$ cat src/rtl/serial_full_subtractor_using_multiplexer8x1.sv
// Bit-serial a - b - bin, LSB first, one 8:1-mux full-subtractor cell plus borrow flop.
// Optional signed overflow flag enabled by defining SIGNED_OVF_EN.
//
// state | meaning
// IDLE  | waiting for start; result registers hold last completion
// SHIFT | one operand bit processed per cycle, WIDTH cycles total
module serial_full_subtractor_using_multiplexer8x1 #(
  parameter int WIDTH = 8
) (
  input  logic             clk,
  input  logic             rst_n,
  input  logic             start,
  input  logic [WIDTH-1:0] a,
  input  logic [WIDTH-1:0] b,
  input  logic             bin,
  output logic             busy,
  output logic             done,
  output logic [WIDTH-1:0] diff,
  output logic             bout,
  output logic             overflow
);

  localparam int CW = $clog2(WIDTH) + 1;
  localparam logic [CW-1:0] LAST_CNT = CW'(WIDTH - 1);
  // Cell truth tables indexed by {a_bit, b_bit, borrow}
  localparam logic [7:0] D_TBL  = 8'b1001_0110;
  localparam logic [7:0] BN_TBL = 8'b1000_1110;

  typedef enum logic {IDLE = 1'b0, SHIFT = 1'b1} state_t;

  state_t           state_q, state_d;
  logic [WIDTH-1:0] sa_q, sa_d, sb_q, sb_d;
  logic [WIDTH-2:0] sr_q, sr_d;
  logic             br_q, br_d;
  logic [CW-1:0]    cnt_q, cnt_d;
  logic [WIDTH-1:0] diff_q, diff_d;
  logic             bout_q, bout_d;
  logic             done_q, done_d;
  logic [2:0]       cell_idx;
  logic             d_bit, bn_bit;

  assign cell_idx = {sa_q[0], sb_q[0], br_q};
  assign d_bit    = D_TBL[cell_idx];
  assign bn_bit   = BN_TBL[cell_idx];

`ifdef SIGNED_OVF_EN
  logic am_q, am_d, bm_q, bm_d, ovf_q, ovf_d;
`endif

  always_comb begin
    state_d = state_q;
    sa_d    = sa_q;
    sb_d    = sb_q;
    sr_d    = sr_q;
    br_d    = br_q;
    cnt_d   = cnt_q;
    diff_d  = diff_q;
    bout_d  = bout_q;
    done_d  = 1'b0;
`ifdef SIGNED_OVF_EN
    am_d    = am_q;
    bm_d    = bm_q;
    ovf_d   = ovf_q;
`endif
    case (state_q)
      IDLE: begin
        if (start) begin
          sa_d    = a;
          sb_d    = b;
          br_d    = bin;
          cnt_d   = '0;
          state_d = SHIFT;
`ifdef SIGNED_OVF_EN
          am_d    = a[WIDTH-1];
          bm_d    = b[WIDTH-1];
`endif
        end
      end
      SHIFT: begin
        sr_d  = {d_bit, sr_q[WIDTH-2:1]};
        sa_d  = sa_q >> 1;
        sb_d  = sb_q >> 1;
        br_d  = bn_bit;
        cnt_d = cnt_q + CW'(1);
        if (cnt_q == LAST_CNT) begin
          diff_d  = {d_bit, sr_q};
          bout_d  = bn_bit;
          done_d  = 1'b1;
          state_d = IDLE;
`ifdef SIGNED_OVF_EN
          ovf_d   = (am_q ^ bm_q) & (am_q ^ d_bit);
`endif
        end
      end
      default: state_d = IDLE;
    endcase
  end

  always_ff @(posedge clk) begin
    if (!rst_n) begin
      state_q <= IDLE;
      sa_q    <= '0;
      sb_q    <= '0;
      sr_q    <= '0;
      br_q    <= 1'b0;
      cnt_q   <= '0;
      diff_q  <= '0;
      bout_q  <= 1'b0;
      done_q  <= 1'b0;
`ifdef SIGNED_OVF_EN
      am_q    <= 1'b0;
      bm_q    <= 1'b0;
      ovf_q   <= 1'b0;
`endif
    end else begin
      state_q <= state_d;
      sa_q    <= sa_d;
      sb_q    <= sb_d;
      sr_q    <= sr_d;
      br_q    <= br_d;
      cnt_q   <= cnt_d;
      diff_q  <= diff_d;
      bout_q  <= bout_d;
      done_q  <= done_d;
`ifdef SIGNED_OVF_EN
      am_q    <= am_d;
      bm_q    <= bm_d;
      ovf_q   <= ovf_d;
`endif
    end
  end

  assign busy = (state_q == SHIFT);
  assign done = done_q;
  assign diff = diff_q;
  assign bout = bout_q;
`ifdef SIGNED_OVF_EN
  assign overflow = ovf_q;
`else
  assign overflow = 1'b0;
`endif

endmodule

$ cat config.mk
export PLATFORM = ihp-sg13g2
export DESIGN_NAME = serial_full_subtractor_using_multiplexer8x1
export DESIGN_NICKNAME = d
export VERILOG_FILES = /design/src/rtl/serial_full_subtractor_using_multiplexer8x1.sv
export SDC_FILE = /design/constraint.sdc
export NUM_CORES = 1
export LEC_CHECK = 0
export ABC_CLOCK_PERIOD_IN_PS = 1000
export BUFFER_PORTS_ARGS = -buffer_cell sg13g2_buf_2
export CAP_MARGIN = 20
export CELL_PAD_IN_SITES_DETAIL_PLACEMENT = 0
export CELL_PAD_IN_SITES_GLOBAL_PLACEMENT = 1
export CORE_MARGIN = 20
export CORE_UTILIZATION = 45
export CTS_CLUSTER_DIAMETER = 100
export CTS_CLUSTER_SIZE = 8
export DETAILED_ROUTE_END_ITERATION = 6
export PLACE_DENSITY = 0.86
export SETUP_SLACK_MARGIN = 0.15
export SLEW_MARGIN = 10
export SYNTH_ARGS = -nofsm -noshare
export SYNTH_HDL_FRONTEND = slang
export SYNTH_SLANG_ARGS = --single-unit
export TNS_END_PERCENT = 50
$ cat constraint.sdc
create_clock -name clk -period 1 [get_ports clk]
set_input_delay 0.2 -clock clk [delete_from_list [all_inputs] [get_ports clk]]
set_output_delay 0.2 -clock clk [all_outputs]
set_load 0.03 [all_outputs]
$ cat ihp-sg13g2_excerpts/config.mk
# Excerpt of ihp-sg13g2/config.mk
# A value set with ?= is a default, which the design's own settings replace.
export DONT_USE_CELLS += \
sg13g2_lgcp_1 \
sg13g2_sighold \
sg13g2_slgcp_1 \
sg13g2_dfrbp_2
export MIN_ROUTING_LAYER    ?= Metal2
export MAX_ROUTING_LAYER    ?= Metal5
$ cat ihp-sg13g2_excerpts/tech.lef
# Excerpt of ihp-sg13g2/lef/sg13g2_tech.lef
LAYER Metal1
  TYPE ROUTING ;
  DIRECTION HORIZONTAL ;
  PITCH 0.42 ;
  WIDTH 0.16 ;
END Metal1
LAYER Metal2
  TYPE ROUTING ;
  DIRECTION VERTICAL ;
  PITCH 0.48 ;
  WIDTH 0.20 ;
END Metal2
LAYER Metal3
  TYPE ROUTING ;
  DIRECTION HORIZONTAL ;
  PITCH 0.42 ;
  WIDTH 0.20 ;
END Metal3
LAYER Metal4
  TYPE ROUTING ;
  DIRECTION VERTICAL ;
  PITCH 0.48 ;
  WIDTH 0.20 ;
END Metal4
LAYER Metal5
  TYPE ROUTING ;
  DIRECTION HORIZONTAL ;
  PITCH 0.42 ;
  WIDTH 0.20 ;
END Metal5
# Excerpt of ihp-sg13g2/lef/sg13g2_stdcell.lef
SITE CoreSite
  CLASS CORE ;
  SIZE 0.48 BY 3.78 ;
END CoreSite
$ cat ihp-sg13g2_excerpts/setRC.tcl
# Excerpt of ihp-sg13g2/setRC.tcl
# kohm/um and pF/um, for estimates until the routed wires are extracted.
set_layer_rc -layer Metal2 -resistance 2.53519E-03 -capacitance 1.69121E-04
set_layer_rc -layer Metal3 -resistance 1.54329E-03 -capacitance 1.82832E-04
set_layer_rc -layer Metal4 -resistance 6.31424E-04 -capacitance 1.66454E-04
set_layer_rc -layer Metal5 -resistance 6.84051E-04 -capacitance 8.57431E-05
set_wire_rc -signal -resistance 2.07259E-03 -capacitance 1.73072E-04
set_wire_rc -clock -resistance 2.48603E-03 -capacitance 1.44812E-04
$ cat ihp-sg13g2_excerpts/cells.lib
/* An excerpt, not the whole library; the values are those that the flow read. It holds, for a
   selection of cell families, the type with the most total area after synthesis of the first run.
   It also covers part of the worst setup path after layout of the first run. Some of that path's
   arcs have their delay table, with only the index points near the path's slews and loads. Other
   cells, attributes and tables are omitted. */
/* ihp-sg13g2/lib/sg13g2_stdcell_typ_1p20V_25C.lib */
library (sg13g2_stdcell_typ_1p20V_25C) {
  delay_model : table_lookup;
  capacitive_load_unit (1,pf);
  leakage_power_unit : "1pW";
  time_unit : "1ns";
  voltage_unit : "1V";
  nom_temperature : 25;
  nom_voltage : 1.2;
  operating_conditions (sg13g2_stdcell_typ_1p20V_25C) {
    process : 1;
    temperature : 25;
    voltage : 1.2;
  }
  lu_table_template (TIMING_DELAY_7x7ds1) {
    variable_1 : input_net_transition;
    variable_2 : total_output_net_capacitance;
  }
  cell (sg13g2_a21oi_1) {
    area : 9.072;
    cell_leakage_power : 114.477;
    pin (Y) {
      direction : "output";
      function : "!((A1*A2)+B1)";
    }
    pin (A1) {
      direction : "input";
      capacitance : 0.00301392;
    }
    pin (A2) {
      direction : "input";
      capacitance : 0.00304949;
    }
    pin (B1) {
      direction : "input";
      capacitance : 0.00287829;
    }
  }
  cell (sg13g2_buf_8) {
    area : 23.5872;
    pin (X) {
      direction : "output";
      function : "A";
      timing () {
        related_pin : "A";
        timing_sense : positive_unate;
        timing_type : combinational;
        cell_fall (TIMING_DELAY_7x7ds1) {
          index_1 ("0.0186, 0.0966");
          index_2 ("0.001, 0.1872");
          values ( \
            "0.0630408, 0.128584", \
            "0.100198, 0.166951" \
          );
        }
      }
    }
    pin (A) {
      direction : "input";
      capacitance : 0.00856578;
    }
  }
  cell (sg13g2_dfrbpq_1) {
    area : 48.9888;
    cell_leakage_power : 510.516;
    pin (Q) {
      direction : "output";
      function : "IQ";
    }
    pin (CLK) {
      direction : "input";
      capacitance : 0.00276968;
    }
    pin (D) {
      direction : "input";
      capacitance : 0.00141962;
    }
    pin (RESET_B) {
      direction : "input";
      capacitance : 0.00508666;
    }
    ff (IQ,IQN) {
      clear : "RESET_B'";
      clocked_on : "CLK";
      next_state : "D";
    }
  }
  cell (sg13g2_dfrbpq_2) {
    area : 50.8032;
    pin (Q) {
      direction : "output";
      function : "IQ";
      timing () {
        related_pin : "CLK";
        timing_sense : non_unate;
        timing_type : rising_edge;
        cell_fall (TIMING_DELAY_7x7ds1) {
          index_1 ("0.0186, 0.0966");
          index_2 ("0.001, 0.0468");
          values ( \
            "0.166796, 0.229169", \
            "0.204373, 0.266674" \
          );
        }
      }
    }
    pin (CLK) {
      direction : "input";
      capacitance : 0.00277906;
    }
    pin (D) {
      direction : "input";
      capacitance : 0.00142328;
    }
    pin (RESET_B) {
      direction : "input";
      capacitance : 0.00513072;
    }
    ff (IQ,IQN) {
      clear : "RESET_B'";
      clocked_on : "CLK";
      next_state : "D";
    }
  }
  cell (sg13g2_mux2_1) {
    area : 18.144;
    cell_leakage_power : 246.339;
    pin (X) {
      direction : "output";
      function : "(!S*A0)+(S*A1)";
    }
    pin (A0) {
      direction : "input";
      capacitance : 0.00278055;
    }
    pin (A1) {
      direction : "input";
      capacitance : 0.00288461;
    }
    pin (S) {
      direction : "input";
      capacitance : 0.00505031;
    }
  }
  cell (sg13g2_nand2_1) {
    area : 7.2576;
    cell_leakage_power : 81.2456;
    pin (Y) {
      direction : "output";
      function : "!(A*B)";
    }
    pin (A) {
      direction : "input";
      capacitance : 0.00288593;
    }
    pin (B) {
      direction : "input";
      capacitance : 0.00297812;
    }
  }
}
# ---- Use of the excerpt's cells after synthesis of the first run
# cell n area_um2
set synth_cell_usage {}
lappend synth_cell_usage {dfrbpq_1 41 2008.5}
lappend synth_cell_usage {nand2_1 58 420.9}
lappend synth_cell_usage {a21oi_1 35 317.5}
lappend synth_cell_usage {mux2_1 15 272.2}
lappend synth_cell_usage {{types not in the excerpt (17)} 51 499.0}
lappend synth_cell_usage {{all cells} 200 3518.1}

# ---- Slew, load and delay along the final worst setup path of the first run
# Loads are pin plus wire capacitance. Wire resistance can move a delay away from a plain table lookup.
dict set report layout_launch {
  path_type {reg2out}
  launch_clock_arrival_ns 0.2265
}
# cell arc edges input_wire_delay_ns input_transition_ns load_cap_pF arc_delay_ns
set layout_path_arcs {}
lappend layout_path_arcs {dfrbpq_2 {CLK to Q} {rise to fall} 0.0000 0.0421 0.0172 0.2001}
lappend layout_path_arcs {buf_8 {A to X} {fall to fall} 0.0003 0.0392 0.0322 0.0838}
lappend layout_path_arcs {buf_8 {A to X} {fall to fall} 0.0004 0.0274 0.0396 0.0806}
lappend layout_path_arcs {buf_8 {A to X} {fall to fall} 0.0006 0.0295 0.0340 0.0797}
dict set report layout_capture {
  t_arrival_ns 0.6724
  t_required_ns 0.8000
  slack_ns 0.1276
}

==> results of run 1 <==
routing by layer:
layer   GRT usage, %  wire length (um)  vias up
Metal3          8.49              2590        8
Metal5             0                 0        -
Metal4             0                46        0
Metal1             -                 -      848
Metal2          14.2              3360      645
worst max-delay path, delay by kind of cell, from the launching register on:
family | cells | cell delay [ns]
buffers and inverters | 3 | 0.24
flip-flops | 1 | 0.20
stage by stage:
step / area [um^2] / cells / hold slack (ns) / setup slack (ns) / power (W)
after floorplan: 3830 / 240 / 0.270 / 0.104 / 0.00250
after global placement: 4170 / 285 / 0.279 / -0.00192 / 0.00257
after detailed placement: 4170 / 285 / 0.282 / -0.0210 / 0.00257
after CTS: 4520 / 301 / 0.130 / 0.0921 / 0.00332
after global routing: 4550 / 303 / 0.130 / 0.0762 / 0.00341
final: 4550 / 303 / 0.141 / 0.128 / 0.00329
sequential cells by signal, indices dropped and copies added, names as in the netlist, 4 cells and up:
name,count
sr_q,7
sa_q,8
cnt_q,4
sb_q,8
diff,8
logic make-up (layout without fill, tap and decap cells):
group,after synthesis,count (layout)
mux,15,15
xor+xnor,5,5
other cells,2,42
compound gates,39,39
flops,41,41
simple gates,81,81
buf+inv,17,80
worst paths after layout:
check / depth (start not counted) / slack (ns) / startpoint / end
worst max-delay path: 3 / 0.13 / busy$_SDFF_PN0_ / busy
worst min-delay path: 3 / 0.14 / a[7] / sa_q[7]$_SDFFE_PN0P_
worst max register to register: 5 / 0.13 / sb_q[0]$_SDFFE_PN0P_ / d_bit$_DFF_P_
worst min register to register: 2 / 0.30 / sr_q[0]$_SDFFE_PN0P_ / diff[0]$_SDFFE_PN0P_
what timing repair did:
| item | in CTS | in global routing |
|---|---|---|
| pin swaps | 6 | 5 |
| setup buffers | 0 | 2 |
| endpoints found under the setup margin | 14 | 22 |
| resized for setup | 25 | 5 |
power by group through the flow:
stage,Sequential [W],Clock [W],Combinational (W)
after floorplan,0.00234,0,0.000159
after global placement,0.00234,0,0.000225
after detailed placement,0.00234,0,0.000226
after CTS,0.00232,0.000760,0.000242
after global routing,0.00232,0.000820,0.000274
final,0.00232,0.000730,0.000245
cell usage after synthesis (all sizes together):
master | count | area share, %
xnor2 | 4 | 1.7
o21ai | 3 | 0.77
nand3 | 5 | 1.3
tiehi | 1 | 0.21
a21oi | 35 | 9.0
nand2 | 58 | 12
buf | 13 | 3.9
tielo | 1 | 0.21
mux2 | 15 | 7.7
nand2b | 12 | 3.1
a221oi | 1 | 0.41
nor3 | 1 | 0.26
and2 | 1 | 0.26
dfrbpq | 41 | 57
xor2 | 1 | 0.41
nor2 | 4 | 1.0
inv | 4 | 0.67
area by class of cell:
class                   instances  area, um^2  share of cell area (%)
tie cells                      42         305                    6.70
inverters                       4        25.4                   0.558
flip-flops and latches         41        2010                    44.2
repair buffers                 60         653                    14.3
clock buffers                   9         131                    2.87
multi-input cells             140        1390                    30.5
clock inverters                 7        38.1                   0.837
==> impl_metrics.env, run 1 <==
export IMPL_status="completed"
export IMPL_max_slew_margin_pct=93.0
export IMPL_die_h_um=128
export IMPL_die_area_um2=16500
export IMPL_vias=1501
export IMPL_cts_buffer_depth=2
export IMPL_synth_cell_types=21
export IMPL_core_um2=7300
export IMPL_start_kind="flop"
export IMPL_required_ns=0.80
export IMPL_crit_type="flop to output pin"
export IMPL_maxCapViolCount=0
export IMPL_min_period_ns=0.872
export IMPL_drt_iter0_markers=88
export IMPL_wl_per_cell_um=19.8
export IMPL_final_net_count=318
export IMPL_n_antenna_cell=0
export IMPL_crit_chain="buf_8, buf_8, buf_8"
export IMPL_cts_max_level=3
export IMPL_synth_xor_area_share_pct=2.06
export IMPL_p_seq_share_pct=70.4
export IMPL_antenna_found_initial=0
export IMPL_synth_seq_cells=41
export IMPL_fillers=385
export IMPL_crit_path_top_delay_cell="dfrbpq_2"
export IMPL_hold_viol_final=0
export IMPL_clk_pin_slew_ns=0.04
export IMPL_cts_tree="built"
export IMPL_num_io_pins=32
export IMPL_syn_to_final_growth_pct=29.4
export IMPL_fanout_violations=0
export IMPL_rsz0062_at_grt="yes"
export IMPL_final_setup_viol_count=0
export IMPL_ys_seq_area_share_pct=57.1
export IMPL_gr_usage_all_layers_pct=5.51
export IMPL_grt_pass1_vias=1568
export IMPL_n_tap_cell=0
export IMPL_rows=22
export IMPL_max_slew_worst_pin_slew_ns=0.176
export IMPL_internal_power_w=0.00276
export IMPL_p_switching_w=0.000531
export IMPL_drtPass1Iterations=4
export IMPL_vdd_ir_drop_max_v=0.00552
export IMPL_cts_root_buf="buf_4"
export IMPL_p_per_area_nw_per_um2=723
export IMPL_final_common_cell="nand2_1"
export IMPL_tns_ns=0
export IMPL_cpPeakStageDelay_ns=0.20
export IMPL_dp_hpwl_um=4380
export IMPL_grt_pass1_wl_um=9730
export IMPL_synthCells=200
export IMPL_fin_util_pct=62.3
export IMPL_final_cell_mix="nand2_1, tiehi, dfrbpq_1"
export IMPL_cp_arrival_ns=0.67
export IMPL_cp_end_kind="output pin"
export IMPL_fin_crit_sh_pct=87.2
export IMPL_cts_buffers=9
export IMPL_clock_power_share_pct=22.2
export IMPL_port_buffers=30
export IMPL_drive_gt1_share_pct=23.4
export IMPL_wl_um=6000
export IMPL_clkLatencyLatePin_ns=0.23
export IMPL_grt_overflow=0
export IMPL_syn_cell_area_um2=3520
export IMPL_synth_simple_gate_area_share_pct=17.9
export IMPL_crit_top_cell="buf_8"
export IMPL_antenna_left=0
export IMPL_start_util_pct=48.2
export IMPL_combPwrFrac_pct=7.5
export IMPL_slew_violations=0
export IMPL_viasPerCell=4.95
export IMPL_leakage_nw=195
export IMPL_die_w_um=128
export IMPL_synth_comb_area_leader="simple AND/OR/NAND/NOR gates"
export IMPL_sw_frac_of_total_pct=16.1
export IMPL_fmax_ghz=1.15
export IMPL_cts_sinks=41
export IMPL_postCtsHoldBufs=0
export IMPL_synthMuxAreaShare_pct=7.74
export IMPL_place_gp_congestion=0.491
export IMPL_drc=0
export IMPL_ys_warn_count=1
export IMPL_finalClockSkew_ns=0.00280
export IMPL_avgSynthCellArea_um2=17.6
export IMPL_path_max_fanout=8
export IMPL_synth_compound_gate_area_share_pct=10.2
export IMPL_hold_path_class="input port to flop"
export IMPL_grt_max_degree=9
(Power assumes the default switching activity.)
==> inputs of run 2 (changes only) <==
--- a/config.mk
+++ b/config.mk
@@ -6,7 +6,7 @@
 export NUM_CORES = 1
 export LEC_CHECK = 0
 export ABC_CLOCK_PERIOD_IN_PS = 1000
-export BUFFER_PORTS_ARGS = -buffer_cell sg13g2_buf_2
+export BUFFER_PORTS_ARGS = -buffer_cell sg13g2_buf_1
 export CAP_MARGIN = 20
 export CELL_PAD_IN_SITES_DETAIL_PLACEMENT = 0
 export CELL_PAD_IN_SITES_GLOBAL_PLACEMENT = 1
==> impl_metrics.env, run 2 (synthesis results as in run 1) <==
export IMPL_seq_area_um2=2010
export IMPL_cts_root_buf="buf_4"
export IMPL_fillers=386
export IMPL_min_delay_start="b[7]"
export IMPL_vias=1513
export IMPL_postCtsHoldBufs=0
export IMPL_placed_area_um2=4210
export IMPL_drt_iter0_markers=67
export IMPL_fmax_ghz=1.12
export IMPL_final_net_count=325
export IMPL_hold_path_class="input port to flop"
export IMPL_core_um2=7300
export IMPL_num_io_pins=32
export IMPL_cp_top_family="simple AND/OR/NAND/NOR gates"
export IMPL_grt_max_degree=9
export IMPL_p_total_w=0.00329
export IMPL_fanout_violations=0
export IMPL_worst_path_buf_inv=2
export IMPL_fin_util_pct=63.0
export IMPL_fin_crit_sh_pct=89.2
export IMPL_clkLatencyLatePin_ns=0.23
export IMPL_required_ns=1.11
export IMPL_leakage_nw=191
export IMPL_die_h_um=128
export IMPL_start_kind="flop"
export IMPL_cts_tree="built"
export IMPL_slew_violations=0
export IMPL_cts_sinks=41
export IMPL_cp_end_kind="flop"
export IMPL_grt_pass1_wl_um=9580
export IMPL_cp_num_cells=6
export IMPL_drc=0
export IMPL_crit_type="flop to flop"
export IMPL_wl_metal3_um=2390
export IMPL_viasPerCell=4.88
export IMPL_die_area_um2=16500
export IMPL_tns_ns=0
export IMPL_wl_um=5880
export IMPL_r2r_start="cnt_q[2]$_SDFFE_PN0P_"
export IMPL_min_period_ns=0.892
export IMPL_finalClockSkew_ns=0.00407
export IMPL_grt_overflow=0
export IMPL_cts_buffers=9
export IMPL_fin_ws_ns=0.108
export IMPL_crit_chain="nand3_1, nor3_2, buf_8, buf_16, nand2b_1, a21oi_2"
export IMPL_r2r_cells=6
export IMPL_finalInstanceArea_um2=4600
export IMPL_gr_usage_all_layers_pct=5.34
export IMPL_reg2reg_slack_ns=0.11
export IMPL_final_cell_mix="buf_1, nand2_1, tiehi"
export IMPL_final_setup_viol_count=0
export IMPL_worst_hold_path_endpoint="sb_q[7]$_SDFFE_PN0P_"
export IMPL_cts_buffer_depth=2
export IMPL_syn_to_final_growth_pct=30.8
export IMPL_wl_per_cell_um=19.0
export IMPL_place_gp_congestion=0.489
export IMPL_p_per_area_nw_per_um2=715
export IMPL_drtPass1Iterations=4
export IMPL_path_max_fanout=8
export IMPL_port_buffers=30
export IMPL_start_util_pct=48.2
export IMPL_cts_max_level=3
export IMPL_maxCapViolCount=0
export IMPL_grt_pass1_vias=1654
export IMPL_dp_hpwl_um=4360
export IMPL_drive_gt1_share_pct=15.2
export IMPL_cpPeakStageDelay_ns=0.20
export IMPL_rows=22
export IMPL_status="completed"
export IMPL_die_w_um=128
export IMPL_cp_arrival_ns=1.00
export IMPL_wl_metal4_um=71
export IMPL_n_antenna_cell=0
export IMPL_timing_rr_end="diff[0]$_SDFFE_PN0P_"
export IMPL_antenna_left=0
export IMPL_multiInputGateArea_um2=1410
export IMPL_antenna_found_initial=0
export IMPL_vdd_ir_drop_max_v=0.00775
export IMPL_n_tap_cell=0
export IMPL_max_slew_margin_pct=93.8
export IMPL_rsz0062_at_grt="yes"
export IMPL_hold_path_depth=3
export IMPL_max_slew_worst_pin_slew_ns=0.154
export IMPL_pre_cts_slack_ns=-0.0716
export IMPL_final_common_cell="buf_1"
export IMPL_hold_viol_final=0
export IMPL_clk_pin_slew_ns=0.04
export IMPL_wl_metal2_um=3420
export IMPL_crit_path_top_delay_cell="dfrbpq_2"
==> run 2: worst max path at each step <==
stage	start	end	slack (ns)
finish	cnt_q[2]$_SDFFE_PN0P_	diff[0]$_SDFFE_PN0P_	0.11
CTS	cnt_q[1]$_SDFFE_PN0P_	diff[7]$_SDFFE_PN0P_	0.12
global placement	start	d_bit$_DFF_P_	-0.02
floorplan	start	d_bit$_DFF_P_	0.10
detailed placement	start	d_bit$_DFF_P_	-0.07
global route	cnt_q[2]$_SDFFE_PN0P_	diff[0]$_SDFFE_PN0P_	0.04
==> run 2: through the flow <==
stage	hold WS [ns]	std cells
after CTS	0.131	309
after detailed placement	0.286	288
after floorplan	0.270	240
after global placement	0.284	288
final	0.142	310
after global routing	0.121	310
==> run 2: layer usage <==
layer	global-route usage, %	share of wire (%)	up-vias
Metal4	0	1.2	0
Metal1	-	-	862
Metal3	8.12	41	17
Metal5	0	0	-
Metal2	14.0	58	634
==> run 2: where the power goes <==
part,internal [W],switching [W]
logic,0.000118,0.000133
registers,0.00229,0.0000223
clock network,0.000351,0.000371
==> run 2: repair_timing <==
action	CTS	global route
gates resized for setup	9	21
pin swaps	7	7
setup buffers	5	1
setup endpoints to repair	26	31
==> run 2: worst min-delay path, delay by kind of cell <==
family,cells,cell delay (ns)
compound gates,1,0.05
buf+inv,1,0.05
simple gates,1,0.04
==> run 2: layout make-up <==
type | instances | share of cell area (%)
Sequential cell | 41 | 43.7
Multi-Input combinational cell | 140 | 30.5
Timing Repair Buffer | 67 | 14.9
Tie cell | 42 | 6.62
Clock buffer | 9 | 2.84
Clock inverter | 7 | 0.828
Inverter | 4 | 0.552
==> inputs of run 3 (changes only) <==
--- a/config.mk
+++ b/config.mk
@@ -10,12 +10,12 @@
 export CAP_MARGIN = 20
 export CELL_PAD_IN_SITES_DETAIL_PLACEMENT = 0
 export CELL_PAD_IN_SITES_GLOBAL_PLACEMENT = 1
-export CORE_MARGIN = 20
+export CORE_MARGIN = 22
 export CORE_UTILIZATION = 45
 export CTS_CLUSTER_DIAMETER = 100
 export CTS_CLUSTER_SIZE = 8
 export DETAILED_ROUTE_END_ITERATION = 6
-export PLACE_DENSITY = 0.86
+export PLACE_DENSITY = 0.9
 export SETUP_SLACK_MARGIN = 0.15
 export SLEW_MARGIN = 10
 export SYNTH_ARGS = -nofsm -noshare
==> impl_metrics.env, run 3 (synthesis results as in run 1) <==
export IMPL_leakage_nw=214
export IMPL_start_util_pct=45.8
export IMPL_path_max_fanout=4
export IMPL_hold_path_class="input port to flop"
export IMPL_num_io_pins=32
export IMPL_final_cell_mix="nand2_1, buf_1, tiehi"
export IMPL_syn_to_final_growth_pct=28.7
export IMPL_max_slew_margin_pct=93.9
export IMPL_status="completed"
export IMPL_required_ns=1.12
export IMPL_grt_max_degree=9
export IMPL_cts_max_level=3
export IMPL_min_period_ns=0.900
export IMPL_crit_type="flop to flop"
export IMPL_postCtsHoldBufs=0
export IMPL_crit_chain="nand3_1, nor3_2, buf_8, buf_2, nand2b_1, a21oi_2"
export IMPL_grt_overflow=0
export IMPL_pre_cts_slack_ns=-0.0682
export IMPL_drtPass1Iterations=4
export IMPL_drive_gt1_share_pct=14.3
export IMPL_p_per_area_nw_per_um2=730
export IMPL_vdd_ir_drop_max_v=0.00568
export IMPL_die_w_um=132
export IMPL_fmax_ghz=1.11
export IMPL_wl_per_cell_um=19.5
export IMPL_cts_buffer_depth=2
export IMPL_n_tap_cell=0
export IMPL_fin_crit_sh_pct=90.0
export IMPL_cts_root_buf="buf_4"
export IMPL_grt_pass1_vias=1606
export IMPL_cp_arrival_ns=1.02
export IMPL_max_slew_worst_pin_slew_ns=0.153
export IMPL_clk_pin_slew_ns=0.05
export IMPL_final_setup_viol_count=0
export IMPL_clkLatencyLatePin_ns=0.23
export IMPL_cpPeakStageDelay_ns=0.19
export IMPL_antenna_left=0
export IMPL_fin_util_pct=59.0
export IMPL_reg2reg_slack_ns=0.1
export IMPL_wl_um=6010
export IMPL_place_gp_congestion=0.507
export IMPL_cp_end_kind="flop"
export IMPL_fanout_violations=0
export IMPL_drt_iter0_markers=56
export IMPL_die_area_um2=17500
export IMPL_whs_ns=0.145
export IMPL_die_h_um=132
export IMPL_cts_buffers=9
export IMPL_fin_ws_ns=0.0995
export IMPL_final_net_count=323
export IMPL_maxCapViolCount=0
export IMPL_dp_hpwl_um=4490
export IMPL_core_um2=7680
export IMPL_hold_path_depth=3
export IMPL_final_common_cell="nand2_1"
export IMPL_slew_violations=0
export IMPL_n_antenna_cell=0
export IMPL_hold_viol_final=0
export IMPL_layoutNonFillerInstCount=308
export IMPL_cts_tree="built"
export IMPL_drc=0
export IMPL_crit_path_top_delay_cell="dfrbpq_2"
export IMPL_finalClockSkew_ns=0.00641
export IMPL_vias=1492
export IMPL_antenna_found_initial=0
export IMPL_cts_sinks=41
export IMPL_r2r_cells=6
export IMPL_port_buffers=30
export IMPL_viasPerCell=4.84
export IMPL_grt_pass1_wl_um=9610
export IMPL_rows=23
export IMPL_dp_cells=286
export IMPL_rsz0062_at_grt="yes"
export IMPL_gr_usage_all_layers_pct=5.04
export IMPL_start_kind="flop"
-- run 3: cell types whose count changed in the layout (fill, tap and decap cells not counted) --
cell     previous run  this run
nand2_1            49        51
buf_4              11        15
buf_8               6         4
a21oi_2             6         4
buf_16              2         1
nand2_2             9         7
a21oi_1            29        31
buf_1              51        48
-- run 3: final timing paths --
path                               from                   end
hold / removal                     a[7]  sa_q[7]$_SDFFE_PN0P_
setup / recovery  cnt_q[2]$_SDFFE_PN0P_  diff[2]$_SDFFE_PN0P_
setup reg to reg  cnt_q[2]$_SDFFE_PN0P_  diff[2]$_SDFFE_PN0P_
hold reg to reg    sa_q[7]$_SDFFE_PN0P_  sa_q[6]$_SDFFE_PN0P_
-- run 3: area by class of cell --
cell class | instances | area [um^2]
Multi-Input combinational cell | 140 | 1390
Tie cell | 42 | 305
Inverter | 4 | 25.4
Clock inverter | 7 | 38.1
Sequential cell | 41 | 2010
Clock buffer | 9 | 131
Fill cell | 437 | 3150
Timing Repair Buffer | 65 | 630
-- run 3: report_power, final --
| group | internal (W) | switching, W | total [W] |
|---|---|---|---|
| logic | 0.000113 | 0.000130 | 0.000243 |
| registers | 0.00229 | 0.0000206 | 0.00231 |
| clock network | 0.000352 | 0.000397 | 0.000748 |
-- run 3: per-layer routing --
metal | GRT usage, % | vias to the layer above | routed length, um
Metal5 | 0 | - | 0
Metal1 | - | 862 | -
Metal2 | 13.2 | 619 | 3370
Metal3 | 7.68 | 11 | 2570
Metal4 | 0 | 0 | 77
-- run 3: critical path, delay by kind of cell, from the launching register on --
family	cells	cell delay (ns)
AND/OR/NAND/NOR	3	0.35
flip-flops	1	0.19
buffers and inverters	2	0.19
AO/OA/AOI/OAI	1	0.05
-- run 3: metrics by stage --
stage               cell area, um^2  setup TNS, ns  power [W]
floorplan                      3830              0    0.00250
global placement               4170         -0.117    0.00256
detailed placement             4170         -0.266    0.00257
CTS                            4430              0    0.00332
global route                   4530              0    0.00342
finish                         4530              0    0.00331
-- run 3: what timing repair did --
action,CTS,global route
gates cloned,0,0
endpoints found under the hold margin,0,0
pin swaps,3,8
endpoints found under the setup margin,34,36
setup buffers,3,3
resized for setup,11,18
